$ cat config.mk
export PLATFORM = asap7
export DESIGN_NAME = vga_frame_scanner
export DESIGN_NICKNAME = d
export VERILOG_FILES = /design/src/rtl/vga_pkg.sv /design/src/rtl/vga_timing.sv /design/src/rtl/vga_frame_scanner.sv
export SDC_FILE = /design/constraint.sdc
export NUM_CORES = 1
export LEC_CHECK = 0
export ABC_AREA = 1
export BUFFER_PORTS_ARGS = -buffer_cell BUFx2_ASAP7_75t_R
export CORE_MARGIN = 2.5
export CORE_UTILIZATION = 45
export CORNER = TC
export DETAILED_ROUTE_END_ITERATION = 7
export PLACE_DENSITY = 0.64
export SKIP_LAST_GASP = 1
export SYNTH_ARGS = -nofsm -noshare
export SYNTH_HDL_FRONTEND = slang
export SYNTH_HIERARCHICAL = 1
export SYNTH_MINIMUM_KEEP_SIZE = 0
export SYNTH_SLANG_ARGS = --single-unit
$ cat constraint.sdc
# times in ps, capacitances in fF
create_clock -name clk -period 530 [get_ports clk]
set_input_delay 106 -clock clk [delete_from_list [all_inputs] [get_ports clk]]
set_output_delay 106 -clock clk [all_outputs]
set_load 5 [all_outputs]
$ cat src/rtl/vga_pkg.sv
// Shared timing defaults, the per-pixel scan flag bundle and image sizing helper
// for the VGA frame scanner.
package vga_pkg;

    localparam int CW = 12;

    localparam int H_VIS_D  = 640;
    localparam int H_FP_D   = 16;
    localparam int H_SYNC_D = 96;
    localparam int H_BP_D   = 48;
    localparam int V_VIS_D  = 480;
    localparam int V_FP_D   = 10;
    localparam int V_SYNC_D = 2;
    localparam int V_BP_D   = 33;

    localparam int IMG_W_D  = 256;
    localparam int IMG_H_D  = 256;
    localparam int IMG_X0_D = 192;
    localparam int IMG_Y0_D = 112;

    typedef struct packed {
        logic vis;
        logic hs;
        logic vs;
        logic win;
        logic fs;
    } scan_flags_t;

    function automatic logic [31:0] img_words(input int w, input int h);
        return 32'(w * h);
    endfunction

endpackage

$ cat src/rtl/vga_timing.sv
// Horizontal/vertical scan counters with enable hold and stage-0 flag decode.
// With VGA_TEST_PATTERN_EN defined it also produces the h^v test pattern gray.
module vga_timing
    import vga_pkg::*;
#(
    parameter int H_VIS  = H_VIS_D,
    parameter int H_FP   = H_FP_D,
    parameter int H_SYNC = H_SYNC_D,
    parameter int H_BP   = H_BP_D,
    parameter int V_VIS  = V_VIS_D,
    parameter int V_FP   = V_FP_D,
    parameter int V_SYNC = V_SYNC_D,
    parameter int V_BP   = V_BP_D,
    parameter int IMG_W  = IMG_W_D,
    parameter int IMG_H  = IMG_H_D,
    parameter int IMG_X0 = IMG_X0_D,
    parameter int IMG_Y0 = IMG_Y0_D
) (
    input  logic        clk,
    input  logic        rst,
    input  logic        enable,
`ifdef VGA_TEST_PATTERN_EN
    output logic [7:0]  gray,
`endif
    output scan_flags_t flags
);

    localparam int H_TOT = H_VIS + H_FP + H_SYNC + H_BP;
    localparam int V_TOT = V_VIS + V_FP + V_SYNC + V_BP;

    logic [CW-1:0] h_cnt;
    logic [CW-1:0] v_cnt;

    always_ff @(posedge clk or posedge rst) begin
        if (rst) begin
            h_cnt <= '0;
            v_cnt <= '0;
        end else if (enable) begin
            if (h_cnt == CW'(H_TOT - 1)) begin
                h_cnt <= '0;
                v_cnt <= (v_cnt == CW'(V_TOT - 1)) ? '0 : v_cnt + 1'b1;
            end else begin
                h_cnt <= h_cnt + 1'b1;
            end
        end
    end

    always_comb begin
        flags     = '0;
        flags.vis = (h_cnt < CW'(H_VIS)) && (v_cnt < CW'(V_VIS));
        flags.hs  = (h_cnt >= CW'(H_VIS + H_FP)) && (h_cnt < CW'(H_VIS + H_FP + H_SYNC));
        flags.vs  = (v_cnt >= CW'(V_VIS + V_FP)) && (v_cnt < CW'(V_VIS + V_FP + V_SYNC));
        flags.win = (h_cnt >= CW'(IMG_X0)) && (h_cnt < CW'(IMG_X0 + IMG_W)) &&
                    (v_cnt >= CW'(IMG_Y0)) && (v_cnt < CW'(IMG_Y0 + IMG_H));
        flags.fs  = (h_cnt == '0) && (v_cnt == '0);
    end

`ifdef VGA_TEST_PATTERN_EN
    assign gray = h_cnt[7:0] ^ v_cnt[7:0];
`endif

endmodule

$ cat src/rtl/vga_frame_scanner.sv
// VGA scanner top: VRAM address generation, flag delay line and registered outputs.
// Optional test pattern input selected by the VGA_TEST_PATTERN_EN macro.
module vga_frame_scanner
    import vga_pkg::*;
#(
    parameter int          H_VIS     = H_VIS_D,
    parameter int          H_FP      = H_FP_D,
    parameter int          H_SYNC    = H_SYNC_D,
    parameter int          H_BP      = H_BP_D,
    parameter int          V_VIS     = V_VIS_D,
    parameter int          V_FP      = V_FP_D,
    parameter int          V_SYNC    = V_SYNC_D,
    parameter int          V_BP      = V_BP_D,
    parameter int          IMG_W     = IMG_W_D,
    parameter int          IMG_H     = IMG_H_D,
    parameter int          IMG_X0    = IMG_X0_D,
    parameter int          IMG_Y0    = IMG_Y0_D,
    parameter logic [31:0] BASE_ADDR = 32'd0,
    parameter int          RD_LAT    = 1
) (
    input  logic        clk,
    input  logic        rst,
    input  logic        enable,
`ifdef VGA_TEST_PATTERN_EN
    input  logic        test_mode,
`endif
    input  logic [7:0]  pixel_in,
    output logic [31:0] gpu_address,
    output logic        hsync,
    output logic        vsync,
    output logic        blank_n,
    output logic [7:0]  red,
    output logic [7:0]  green,
    output logic [7:0]  blue,
    output logic        frame_start
);

    localparam int          QD        = RD_LAT + 1;
    localparam logic [31:0] IMG_WORDS = img_words(IMG_W, IMG_H);

    if (IMG_X0 + IMG_W > H_VIS || IMG_Y0 + IMG_H > V_VIS) begin : g_bad_window
        $error("vga_frame_scanner: image window exceeds the visible area");
    end
    if ({1'b0, BASE_ADDR} + {1'b0, IMG_WORDS} > 33'h1_0000_0000) begin : g_bad_base
        $error("vga_frame_scanner: image does not fit in the address space");
    end
    if (RD_LAT < 1 || RD_LAT > 100) begin : g_bad_lat
        $error("vga_frame_scanner: RD_LAT out of range");
    end

    scan_flags_t flags;
    scan_flags_t dly [QD];
    logic [31:0] pix_addr;
    logic [31:0] addr_base;
    logic [QD-1:0] en_sr;
    logic [7:0]  rd_q [QD];
    logic [7:0]  rd_cnt;
    logic [7:0]  fill;
    logic [7:0]  wr_idx;
    logic [7:0]  pix;
    logic [7:0]  colour;
    logic        push;
    logic        pop;

`ifdef VGA_TEST_PATTERN_EN
    logic [7:0]  gray;
    logic [7:0]  gray_d [QD];
    logic [QD-1:0] tp_d;
`endif

    vga_timing #(
        .H_VIS(H_VIS), .H_FP(H_FP), .H_SYNC(H_SYNC), .H_BP(H_BP),
        .V_VIS(V_VIS), .V_FP(V_FP), .V_SYNC(V_SYNC), .V_BP(V_BP),
        .IMG_W(IMG_W), .IMG_H(IMG_H), .IMG_X0(IMG_X0), .IMG_Y0(IMG_Y0)
    ) u_timing (
        .clk    (clk),
        .rst    (rst),
        .enable (enable),
`ifdef VGA_TEST_PATTERN_EN
        .gray   (gray),
`endif
        .flags  (flags)
    );

    // Stage 0: issue the VRAM read for the current scan position.
    assign addr_base = flags.fs ? 32'd0 : pix_addr;

    always_ff @(posedge clk or posedge rst) begin
        if (rst) begin
            pix_addr    <= '0;
            gpu_address <= BASE_ADDR;
        end else if (enable) begin
            if (flags.win) begin
                gpu_address <= BASE_ADDR + addr_base;
                pix_addr    <= addr_base + 32'd1;
            end else if (flags.fs) begin
                pix_addr <= '0;
            end
        end
    end

    // Stages 1..RD_LAT+1: flags wait for the read data.
    always_ff @(posedge clk or posedge rst) begin
        if (rst) begin
            for (int i = 0; i < QD; i++) dly[i] <= '0;
        end else if (enable) begin
            dly[0] <= flags;
            for (int i = 1; i < QD; i++) dly[i] <= dly[i-1];
        end
    end

`ifdef VGA_TEST_PATTERN_EN
    always_ff @(posedge clk or posedge rst) begin
        if (rst) begin
            for (int i = 0; i < QD; i++) gray_d[i] <= '0;
            tp_d <= '0;
        end else if (enable) begin
            gray_d[0] <= gray;
            tp_d[0]   <= test_mode;
            for (int i = 1; i < QD; i++) begin
                gray_d[i] <= gray_d[i-1];
                tp_d[i]   <= tp_d[i-1];
            end
        end
    end
`endif

    // The read port keeps returning data while the scan is frozen; those in-flight
    // bytes are parked here so they still meet their flags once the scan resumes.
    assign push   = en_sr[QD-1];
    assign pop    = enable && (fill == 8'(QD));
    assign wr_idx = rd_cnt - {7'd0, pop};
    assign pix    = (rd_cnt == 8'd0) ? pixel_in : rd_q[0];

    always_ff @(posedge clk or posedge rst) begin
        if (rst) begin
            en_sr  <= '0;
            fill   <= '0;
            rd_cnt <= '0;
            for (int i = 0; i < QD; i++) rd_q[i] <= '0;
        end else begin
            en_sr[0] <= enable;
            for (int i = 1; i < QD; i++) en_sr[i] <= en_sr[i-1];
            if (enable && fill != 8'(QD)) fill <= fill + 8'd1;
            rd_cnt <= rd_cnt + {7'd0, push} - {7'd0, pop};
            for (int i = 0; i < QD; i++) begin
                if (pop && i < QD - 1) rd_q[i] <= rd_q[i+1];
                if (push && wr_idx == 8'(i)) rd_q[i] <= pixel_in;
            end
        end
    end

`ifdef VGA_TEST_PATTERN_EN
    assign colour = tp_d[QD-1] ? gray_d[QD-1] : pix;
`else
    assign colour = pix;
`endif

    // Output stage: registered sync, blanking and colour.
    always_ff @(posedge clk or posedge rst) begin
        if (rst) begin
            hsync       <= 1'b1;
            vsync       <= 1'b1;
            blank_n     <= 1'b0;
            red         <= '0;
            green       <= '0;
            blue        <= '0;
            frame_start <= 1'b0;
        end else if (!enable) begin
            hsync       <= 1'b1;
            vsync       <= 1'b1;
            blank_n     <= 1'b0;
            red         <= '0;
            green       <= '0;
            blue        <= '0;
            frame_start <= 1'b0;
        end else begin
            hsync       <= ~dly[QD-1].hs;
            vsync       <= ~dly[QD-1].vs;
            blank_n     <= dly[QD-1].vis;
            red         <= dly[QD-1].win ? colour : 8'd0;
            green       <= dly[QD-1].win ? colour : 8'd0;
            blue        <= dly[QD-1].win ? colour : 8'd0;
            frame_start <= dly[QD-1].fs;
        end
    end

endmodule

After elaboration in Yosys (flattened, before gate mapping)
Cells that the tools add are included.

word-level totals
  register bits after elaboration = 144
  bits of input ports = 11
  output and inout port bits = 60
  word-level logic and storage cells = 79

cells by class
  add/sub/neg operators = 7
  order comparisons = 10
  equal/unequal tests = 5
  multiplexer cells = 13
  bitwise operators = 2
  reduce and logical (&&, ||, !) cells = 18

operators by type and width
  cell                   count
  $mux 32                2
  $lt 12x9->1 const B    4
  $mux 8                 5
  $add 32x1->32 const B  1
  $add 12x1->12 const B  2
  $eq 12x10->1 const B   2
  $logic_not 12->1       2
  $lt 12x10->1 const B   2
  $mux 12                2
  $logic_not 8->1        2
  $sub 8x1->8            2
  $ge 12x10->1 const B   1
  $ge 12x7->1 const B    1
  $ge 12x8->1 const B    1
  $ge 12x9->1 const B    1
  $logic_and 1x1->1      11
  $add 8x1->8            1
  $add 8x1->8 const B    1
  $eq 8x1->1 const B     1
  $eq 8x2->1 const B     1
  $ne 8x2->1 const B     1
  $mux 1                 4
  $reduce_and 2->1       2
  $not 1->1              2
  $reduce_bool 2->1      1

Depth between registers and ports, before layout
Gate-level depths: netlist of run 1.

  word-level depth = 6
  gate-level depth with buffers = 15
  depth with buffers taken out = 13

Hierarchy
The synthesis of run 1 kept the hierarchy.

by module, submodules not included
  module             times used  cells each  area an instance (um2)  sequential area each (um2)
  vga_frame_scanner  1           671         95.951                  45.490
  vga_timing         1           191         25.865                  9.098

Worst setup path before layout of run 1
Ideal clock, no wire load.

  kind = register to register
  start = register u_timing.v_cnt[10]
  end = register pix_addr[31]
  setup time = 8.5 ps
  arrival = 429.5 ps
  data required time = 521.5 ps
  slack = 92.0 ps
  stages on the path, launching flop included = 14
  path buffers = 1
  period minus slack after synthesis = 438.0 ps
  cells stage by stage = DFFASRHQNx1 AND3x1 INVx1 OR3x1 NOR3x1 BUFx2 NOR2x1 NAND2x1 OR3x1 NOR2x1 NAND3x1 NOR3x1 NAND3x1 XNOR2x2

RTL lines
  element                 line                     source
  from (decl)             vga_timing.sv:32         logic [CW-1:0] v_cnt;
  from (signal assigned)  vga_timing.sv:41         v_cnt <= (v_cnt == CW'(V_TOT - 1)) ? '0 : v_cnt + 1'b1;
  to (signal assigned)    vga_frame_scanner.sv:95  pix_addr <= addr_base + 32'd1;
  to (decl)               vga_frame_scanner.sv:53  logic [31:0] pix_addr;

==> results.md, run 1 <==
* Status: finished clean
* PD cells at 6670 nW/µm²
* R2R Setup Slk at 78 ps
* Worst reg2reg path depth at 13
* Final Hold Fails at 0
* Top_reg_cell synth: DFFASRHQNx1
* Clk pin slew, worst setup/hold paths at 17 ps
* Launch point of the worst path: u_timing/v_cnt[10]
* Final slew viol count at 0
* MaxCap Viol Count at 0
* Worst slack, placed at 82.1 ps
* Core Footprint at 265 µm²
* Async S/R FF share, synth at 1.00
* CTS tree: done
* Synthesized area at 122 µm²
* Grt ovf at 0
* Multi-input logic area at 56.8 µm²
* Worst r2r dst: pix_addr[31]
* Period Utilization, post-route at 0.853
* Final Setup Violations at 0
* Commonest non-fill, non-tap cell in the layout: INVx1
* Fin Clk Skew at 8.23 ps
* Clock Latency Late Sink at 88 ps
* Leak at 105 nW
* Area after DPL at 134 µm²
* 1st-iter DRT viols at 150
* Unrepaired setup endpoints after global routing: no
* # hold bufs at CTS at 0
* Min-Delay Path Depth at 1
* Drc violations at 0
* GRT Total Usage at 0.0581
* WP data required at 600 ps
* Setup_tns at 0 ps
* Yosys warns at 33
* Setup crit start kind: register
* Slew HR at 0.332
* Share of layout cells above drive strength 1 at 0.236
* IO buf count at 70
* Hold Worst Slack at 41.8 ps
* Global-route wire length before repair at 3.51 mm
* Post-CTS setup buffer count at 0
* Hpwl dp at 1.63 mm
* Final RePlAce weighted congestion at 0.533
* Via count at 7477
* Via-per-instance ratio at 6.25
* Critical Path AT at 522 ps
* CTS resizes at 0
* Tot Pwr at 0.939 mW
* FF+latch area at 54.6 µm²
* Vias in the first global route at 6733
* Layout filler cell count at 1429
* Worst Hold Class: reg -> reg
* Inserted Diodes at 0
* Worst Hold Launch: en_sr[0]
* R2r startpoint: u_timing/v_cnt[10]
* CP endpoint kind: register
* Drt pass-1 iters at 3
* FP Rows at 60
* Maximum clock insertion buffer count at 2
* Synth Instances at 862
* Most frequent cells in the layout: 154 x INVx1, 144 x DFFASRHQNx1, 144 x TIEHIx1
* Post-synthesis average cell area at 0.141 µm²
* Chip Width at 21.5 µm
* Final ANT Viol Nets at 0
* Die area at 460 µm²
* Seq cells post-synth at 144
* Critical path type: reg -> reg
* DR WL/cell at 1.82 µm
* Tmin final at 452 ps
* Clock sinks at 144
* Synth cell types at 38
* Chip Height at 21.5 µm
* TritonCTS Buffers at 17
* Finished Cell Area at 141 µm²
* Ports at 71
* Clock Root Buffer: BUFx4
* Initial Util at 0.460
* Final #Nets at 1074
* Register area share after synthesis at 0.448
* F_max at 2210 MHz
* Peak fanout along the critical path at 10
* Routed WL at 2.18 mm
* Area Overhead vs Synth at 15.5%
* # H-tree levels at 4
* Fin worst setup slack at 78.1 ps
* Largest net degree at the start of global routing at 70
* Peak VDD IR at 2570 µV
* Worst Tran Pin Value at 214 ps
* Hold EP: en_sr[1]
area by class of cell:
class                   instances  area share
well taps                     120      0.0249
clock inverters                14      0.0193
repair buffers                 81      0.0444
inverters                     158      0.0498
clock buffers                  18      0.0254
multi-input cells             517       0.404
flip-flops and latches        144       0.388
tie cells                     144      0.0448
metrics by stage:
stage,utilization,cells
2_1_floorplan,-,1004
3_3_place_gp,0.507,1164
3_5_place_dp,0.507,1164
4_1_cts,0.531,1196
5_1_grt,0.531,1196
6_report,0.531,1196
worst max-delay path, cell delays in order, from the launching register on:
cell and delay (ps):
DFFASRHQNx1 74, AND3x1 35, INVx1 13, OR3x1 38, NOR3x1 20, BUFx3 31, NOR2x1 22, AND3x1 30
NAND2x1 26, NOR2x1 24, NAND3x1 37, NOR3x1 35, NAND3x1 22, XNOR2x2 26
state kept, by name (all words and copies together) (netlist names), 2 cells and up:
| name | count |
|---|---|
| blue | 8 |
| dly | 10 |
| en_sr | 2 |
| fill | 8 |
| gpu_address | 32 |
| pix_addr | 32 |
| rd_cnt | 8 |
| rd_q | 16 |
| u_timing/h_cnt | 12 |
| u_timing/v_cnt | 12 |
kinds of logic (layout without fill, tap and decap cells):
kind of cell,count (synthesis),count (layout),synth area share
AO/OA/AOI/OAI,126,126,0.113
buffers and inverters,199,271,0.0852
AND/OR/NAND/NOR,325,325,0.266
XOR/XNOR,66,66,0.0870
flip-flops,144,144,0.448
other,2,144,0.000718
how the worst max path moves through the flow:
| stage | endpoint | slack, ps | cells after the start |
|---|---|---|---|
| 5_1_grt | pix_addr[31] | 58 | 13 |
| 3_3_place_gp | pix_addr[31] | 87 | 13 |
| 4_1_cts | pix_addr[31] | 77 | 13 |
| 2_1_floorplan | pix_addr[31] | 92 | 13 |
| 3_5_place_dp | pix_addr[31] | 82 | 13 |
| 6_report | pix_addr[31] | 78 | 13 |
synthesized netlist by cell type, types with 7 or more instances:
library cell | instances | area, µm²
INVx1 | 155 | 6.78
AND4x1 | 7 | 0.714
OAI21x1 | 35 | 4.08
AND2x2 | 22 | 1.92
AO21x1 | 35 | 3.06
OR3x1 | 16 | 1.40
BUFx2 | 34 | 2.48
OA21x2 | 22 | 2.25
NAND3x1 | 17 | 2.73
XOR2x2 | 48 | 7.70
AO22x1 | 14 | 1.84
NOR3x1 | 9 | 1.44
AND3x1 | 37 | 3.24
DFFASRHQNx1 | 144 | 54.6
NAND2x1 | 73 | 6.39
NOR2x2 | 9 | 1.31
NAND2x2 | 10 | 1.46
AOI21x1 | 16 | 1.87
NOR2x1 | 109 | 9.54
XNOR2x2 | 17 | 2.73
metal layers:
layer,up-vias,wire length [µm],global-route usage
M7,-,0,0
M6,0,0,0
M5,0,53,0.0143
M4,49,123,0.0155
M3,253,1030,0.111
M2,4261,973,0.143
M1,2914,-,-
where the power goes:
part	switching [mW]	total [mW]	internal [mW]	leakage (nW)
sequential	0.0510	0.354	0.303	24.3
combinational	0.145	0.278	0.133	73.9
clock	0.150	0.306	0.156	7.15
total	0.346	0.939	0.593	105
(Power assumes the default switching activity.)
==> inputs of run 2 (changes only) <==
CORE_MARGIN = default   (was 2.5)
PLACE_DENSITY = 0.62   (was 0.64)
RECOVER_POWER = 25   (was default)
clock period = 490 ps   (was 530 ps; I/O delays follow)
==> run 2 against run 1 <==
Net effect:
- the run now ends with slew limit unresolved
- utilization fell by 0.50 points
- worst setup slack got worse by 43 ps
- count of clock-buffer cells in the layout rose by 2
- critical path depth decreased by 1
- total power rose by 7.0%
- final area is 0.62% lower
- sequential power increased by 7.6%
- routed wire length down 5.1%
- global-route usage up 1.7 points
- via count is 0.68% higher
- register-to-register slack lost 43 ps
- largest cell class unchanged
- highest routed layer unchanged
==> results.md, run 2 (synthesis gave the netlist of run 1 again) <==
* Most frequent cells in the layout: 155 x INVx1, 144 x DFFASRHQNx1, 144 x TIEHIx1 (was 154 x INVx1, 144 x DFFASRHQNx1, 144 x TIEHIx1)
* Unrepaired setup endpoints after global routing: no (unchanged)
* Chip Width at 18.5 µm (was 21.5 µm)
* WP data required at 555 ps (was 600 ps)
* Status: finished, violations left (was finished clean)
* Setup_tns at 0 ps (unchanged)
* TritonCTS Buffers at 17 (unchanged)
* CTS tree: done (unchanged)
* Die area at 341 µm² (was 460 µm²)
* Post-CTS setup buffer count at 0 (unchanged)
* Worst reg2reg path depth at 12 (was 13)
* Final slew viol count at 48 (was 0)
* F_max at 2200 MHz (was 2210 MHz)
* Final RePlAce weighted congestion at 0.542 (was 0.533)
* Final #Nets at 1083 (was 1074)
* Setup crit start kind: register (unchanged)
* DR WL/cell at 1.72 µm (was 1.82 µm)
* Hold Worst Slack at 37.3 ps (was 41.8 ps)
* FP Rows at 60 (unchanged)
* Tmin final at 455 ps (was 452 ps)
* Leading registers by flop count: gpu_address: 32 flops, pix_addr: 32 flops, rd_q: 16 flops (unchanged)
* Grt ovf at 0 (unchanged)
* Slew HR at -0.311 (was 0.332)
* Layout filler cell count at 1431 (was 1429)
* Clock Latency Late Sink at 85 ps (was 88 ps)
* # hold bufs at CTS at 0 (unchanged)
* Routed WL at 2.07 mm (was 2.18 mm)
* Via count at 7528 (was 7477)
* Peak fanout along the critical path at 8 (was 10)
* Global-route wire length before repair at 3.40 mm (was 3.51 mm)
* Initial Util at 0.458 (was 0.460)
* CTS resizes at 0 (unchanged)
* Failing checks: slew limit
* Fin Clk Skew at 6.12 ps (was 8.23 ps)
* Min-Delay Path Depth at 2 (was 1)
* Core Footprint at 266 µm² (was 265 µm²)
* Worst Hold Class: in -> reg (was reg -> reg)
* Drc violations at 0 (unchanged)
* Tot Pwr at 1.00 mW (was 0.939 mW)
* Drt pass-1 iters at 3 (unchanged)
* Commonest non-fill, non-tap cell in the layout: INVx1 (unchanged)
* Final Hold Fails at 0 (unchanged)
* Fin util at 0.526 (was 0.531)
* Share of layout cells above drive strength 1 at 0.241 (was 0.236)
* Final ANT Viol Nets at 0 (unchanged)
* Peak VDD IR at 2790 µV (was 2570 µV)
* Chip Height at 18.5 µm (was 21.5 µm)
* MaxCap Viol Count at 0 (unchanged)
* PD cells at 7190 nW/µm² (was 6670 nW/µm²)
* Final Setup Violations at 0 (unchanged)
* Vias in the first global route at 6848 (was 6733)
* Largest net degree at the start of global routing at 52 (was 70)
* Worst Tran Pin Value at 419 ps (was 214 ps)
* Worst slack, placed at 39.6 ps (was 82.1 ps)
* Inserted Diodes at 0 (unchanged)
* 1st-iter DRT viols at 171 (was 150)
* Clk pin slew, worst setup/hold paths at 17 ps (about the same)
* Ports at 71 (unchanged)
* Period Utilization, post-route at 0.929 (was 0.853)
* IO buf count at 70 (unchanged)
* CP endpoint kind: register (unchanged)
* Leak at 106 nW (was 105 nW)
* Area Overhead vs Synth at 14.8% (was 15.5%)
* GRT Total Usage at 0.0753 (was 0.0581)
* Hpwl dp at 1.55 mm (was 1.63 mm)
* Critical Path AT at 521 ps (was 522 ps)
* Fin worst setup slack at 34.6 ps (was 78.1 ps)
* Clock sinks at 144 (unchanged)
* # H-tree levels at 4 (unchanged)
* Clock Root Buffer: BUFx4 (unchanged)
* Critical path type: reg -> reg (unchanged)
* Via-per-instance ratio at 6.25 (about the same)
* Maximum clock insertion buffer count at 2 (unchanged)
-- run 2: layer usage --
metal / wire length [µm] / global-route usage
M7: 0 / 0
M6: 0 / 0
M5: 38 / 0.0154
M4: 134 / 0.0195
M3: 1010 / 0.147
M2: 881 / 0.189
-- run 2: power by group --
group	total (mW)	internal (mW)	switching [mW]
Clock	0.317	0.171	0.146
Combinational	0.306	0.146	0.160
Sequential	0.381	0.329	0.0526
Total	1.00	0.646	0.358
-- run 2: stage by stage --
| stage | std cells | area [µm²] |
|---|---|---|
| floorplan | 1004 | 128 |
| global placement | 1173 | 135 |
| detailed placement | 1173 | 135 |
| CTS | 1204 | 140 |
| global route | 1204 | 140 |
| finish | 1204 | 140 |
-- run 2: area by class of cell --
cell class	instances	area, µm²	share of cell area
multi-input cells	517	56.8	0.406
flip-flops and latches	144	54.6	0.390
inverters	158	6.97	0.0499
repair buffers	90	6.85	0.0490
tie cells	144	6.30	0.0451
clock buffers	20	3.82	0.0273
well taps	120	3.50	0.0250
clock inverters	11	1.01	0.00720
-- run 2: worst paths after layout --
check | slack [ps] | to | from
max | 35 | pix_addr[31] | u_timing/v_cnt[9]
min | 37 | blue[0] | pixel_in[0]
max reg2reg | 35 | pix_addr[31] | u_timing/v_cnt[9]
min reg2reg | 46 | en_sr[1] | en_sr[0]
max in group asynchronous | 123 | pix_addr[23] | rst
min in group asynchronous | 64 | u_timing/v_cnt[5] | rst
-- run 2: worst max-delay path: stages, from the launching register on --
cell and delay [ps]:
DFFASRHQNx1 67, AND3x1 35, INVx1 13, OR3x1 38, NOR3x1 35, INVx1 41, NAND2x1 31, NOR2x1 26
AND4x1 32, NAND3x1 33, NOR3x1 35, NAND3x1 22, XNOR2x2 26
==> inputs of run 3 (changes only) <==
PLACE_DENSITY = 0.64   (was 0.62)
==> run 3 against run 2 <==
Net effect:
- the flow still finishes with violations (slew limit)
- combinational power fell by 1%
- clock power rose by 2%
- total power rose by 0.38%
- maximum frequency rose by 0.29%
- clock skew rose by 0.71 ps
- sequential share of layout area fell by 0.15 points
- critical path depth did not move
- count of clock-buffer cells in the layout fell by 3
- critical path type unchanged
- critical endpoint unchanged
==> results.md, run 3 (synthesis gave the netlist of run 1 again) <==
* Status: finished, violations left (unchanged)
* Failing checks: slew limit (unchanged)
* Switch Pwr at 0.374 mW (was 0.358 mW)
* Setup_tns at 0 ps (unchanged)
* R2r startpoint: u_timing/v_cnt[9] (unchanged)
* Fin Clk Skew at 6.83 ps (was 6.12 ps)
* Fin util at 0.528 (was 0.526)
* CP endpoint kind: register (unchanged)
* Core Footprint at 266 µm² (unchanged)
* Hold Worst Slack at 36.3 ps (was 37.3 ps)
* Inserted Diodes at 0 (unchanged)
* Share of layout cells above drive strength 1 at 0.239 (was 0.241)
* Post-CTS setup buffer count at 0 (unchanged)
* Cell family with most CP delay: simple AND/OR/NAND/NOR gates (unchanged)
* Final Hold Fails at 0 (unchanged)
* M2 wire length at 863 µm (was 881 µm)
* Vias in the first global route at 6987 (was 6848)
* Critical path type: reg -> reg (unchanged)
* M4 wire length at 145 µm (was 134 µm)
* Peak VDD IR at 2950 µV (was 2790 µV)
* Chip Width at 18.5 µm (unchanged)
* Period Utilization, post-route at 0.927 (was 0.929)
* F_max at 2200 MHz (about the same)
* Pint at 0.635 mW (was 0.646 mW)
* TritonCTS Buffers at 17 (unchanged)
* Combinational power share at 0.300 (was 0.305)
* Ports at 71 (unchanged)
* 1st-iter DRT viols at 95 (was 171)
* # H-tree levels at 4 (unchanged)
* Initial Util at 0.458 (unchanged)
* CTS resizes at 0 (unchanged)
* Unrepaired setup endpoints after global routing: no (unchanged)
* Final RePlAce weighted congestion at 0.530 (was 0.542)
* Worst Hold Class: in -> reg (unchanged)
* Post-route insts no fill at 1202 (was 1204)
* Clk pin slew, worst setup/hold paths at 18 ps (was 17 ps)
* Area Overhead vs Synth at 15.2% (was 14.8%)
* Worst path cell trace: AND3x1 -> INVx1 -> OR3x1 -> NOR3x1 -> INVx1 -> NAND2x1 -> NOR2x1 -> AND4x1 -> NAND3x1 -> NOR3x1 -> NAND3x1 -> XNOR2x2 (unchanged)
* Maximum clock insertion buffer count at 2 (unchanged)
* WP data required at 555 ps (about the same)
* CP max stage cell: DFFASRHQNx1 (unchanged)
* Launch point of the worst path: u_timing/v_cnt[9] (unchanged)
* Die area at 341 µm² (unchanged)
* Leak at 106 nW (about the same)
* Largest net degree at the start of global routing at 94 (was 52)
* Tmin final at 454 ps (was 455 ps)
* Most frequent cells in the layout: 155 x INVx1, 144 x DFFASRHQNx1, 144 x TIEHIx1 (unchanged)
* Routed WL at 2.07 mm (about the same)
* FP Rows at 60 (unchanged)
* Uppermost layer routed: M5 (unchanged)
* Setup crit start kind: register (unchanged)
* Clock Root Buffer: BUFx4 (unchanged)
* Hpwl dp at 1.52 mm (was 1.55 mm)
* Worst Tran Pin Value at 421 ps (was 419 ps)
* DR WL/cell at 1.72 µm (about the same)
* Leading registers by flop count: gpu_address: 32 flops, pix_addr: 32 flops, rd_q: 16 flops (unchanged)
* Final slew viol count at 94 (was 48)
* Clock sinks at 144 (unchanged)
* IO buf count at 70 (unchanged)
* Sum of buffers and inverters on the critical path at 2 (unchanged)
* Cells after DPL at 1170 (was 1173)
* Final #Nets at 1080 (was 1083)
* Drt pass-1 iters at 4 (was 3)
* Commonest non-fill, non-tap cell in the layout: INVx1 (unchanged)
* Clock Latency Late Sink at 86 ps (was 85 ps)
* Grt ovf at 0 (unchanged)
* Flop pwr share at 0.380 (was 0.379)
* Via-per-instance ratio at 6.20 (was 6.25)
* Drc violations at 0 (unchanged)
* PD cells at 7190 nW/µm² (about the same)
* Worst Hold Launch: pixel_in[2] (was pixel_in[0])
* M3 wire len at 1.02 mm (was 1.01 mm)
* Peak fanout along the critical path at 8 (unchanged)
* Via count at 7456 (was 7528)
* Clock share of power at 0.320 (was 0.316)
* Chip Height at 18.5 µm (unchanged)
* MaxCap Viol Count at 0 (unchanged)
* # hold bufs at CTS at 0 (unchanged)
* Final Setup Violations at 0 (unchanged)
* Switching Fraction at 0.371 (was 0.357)
* Slew HR at -0.315 (was -0.311)
* Global-route wire length before repair at 3.45 mm (was 3.40 mm)
* Final ANT Viol Nets at 0 (unchanged)
* GRT Total Usage at 0.0764 (was 0.0753)
* Critical Path AT at 519 ps (was 521 ps)
* Critical Path Max Stage Delay at 67 ps (about the same)
* CTS tree: done (unchanged)
==> run 3: cell types whose count changed in the layout (fill, tap and decap cells not counted), sizes merged <==
cell and change:
BUF -6, CKINVDC +3, INV +1
==> run 3: stage by stage <==
stage	total power, mW	area [µm²]	setup WS [ps]
floorplan	0.669	128	52.0
global placement	0.691	135	51.2
detailed placement	0.693	135	43.3
CTS	1.02	141	39.6
global route	1.05	140	16.8
finish	1.01	140	35.9
==> run 3: final cells by class <==
| cell class | count | area [µm²] |
|---|---|---|
| fillers | 1413 | 126 |
| flip-flops and latches | 144 | 54.6 |
| inverters | 158 | 6.97 |
| tie cells | 144 | 6.30 |
| well taps | 120 | 3.50 |
| clock inverters | 15 | 2.17 |
| repair buffers | 87 | 6.68 |
| multi-input cells | 517 | 56.8 |
| clock buffers | 17 | 3.37 |
==> run 3: worst register-to-register path: cells and delay by family (launching register included) <==
kind                      cells  stage delay (ps)
xor gates and xnor gates      1               26
DFF                           1               67
buffers and inverters         2               54
and+or+nand+nor               9              289
==> run 3: worst paths after layout <==
check,endpoint,slack [ps],cells after the start
max in group asynchronous,pix_addr[27],140,3
worst max-delay path,pix_addr[31],36,12
worst min register to register,en_sr[1],41,1
min in group asynchronous,u_timing/v_cnt[6],65,2
worst max register to register,pix_addr[31],36,12
worst min-delay path,blue[2],36,2
==> run 3: power groups by stage <==
stage / Sequential [mW] / Combinational [mW] / Clock (mW)
after floorplan: 0.378 / 0.291 / 0
after global placement: 0.389 / 0.301 / 0
after detailed placement: 0.390 / 0.303 / 0
after CTS: 0.383 / 0.304 / 0.328
after global routing: 0.387 / 0.318 / 0.340
final: 0.383 / 0.302 / 0.323
==> run 3: metal layers <==
metal / vias to the layer above / global-route usage
M7: - / 0
M6: 0 / 0
M5: 0 / 0.0197
M4: 46 / 0.0168
M3: 289 / 0.151
M2: 4196 / 0.188
M1: 2925 / -
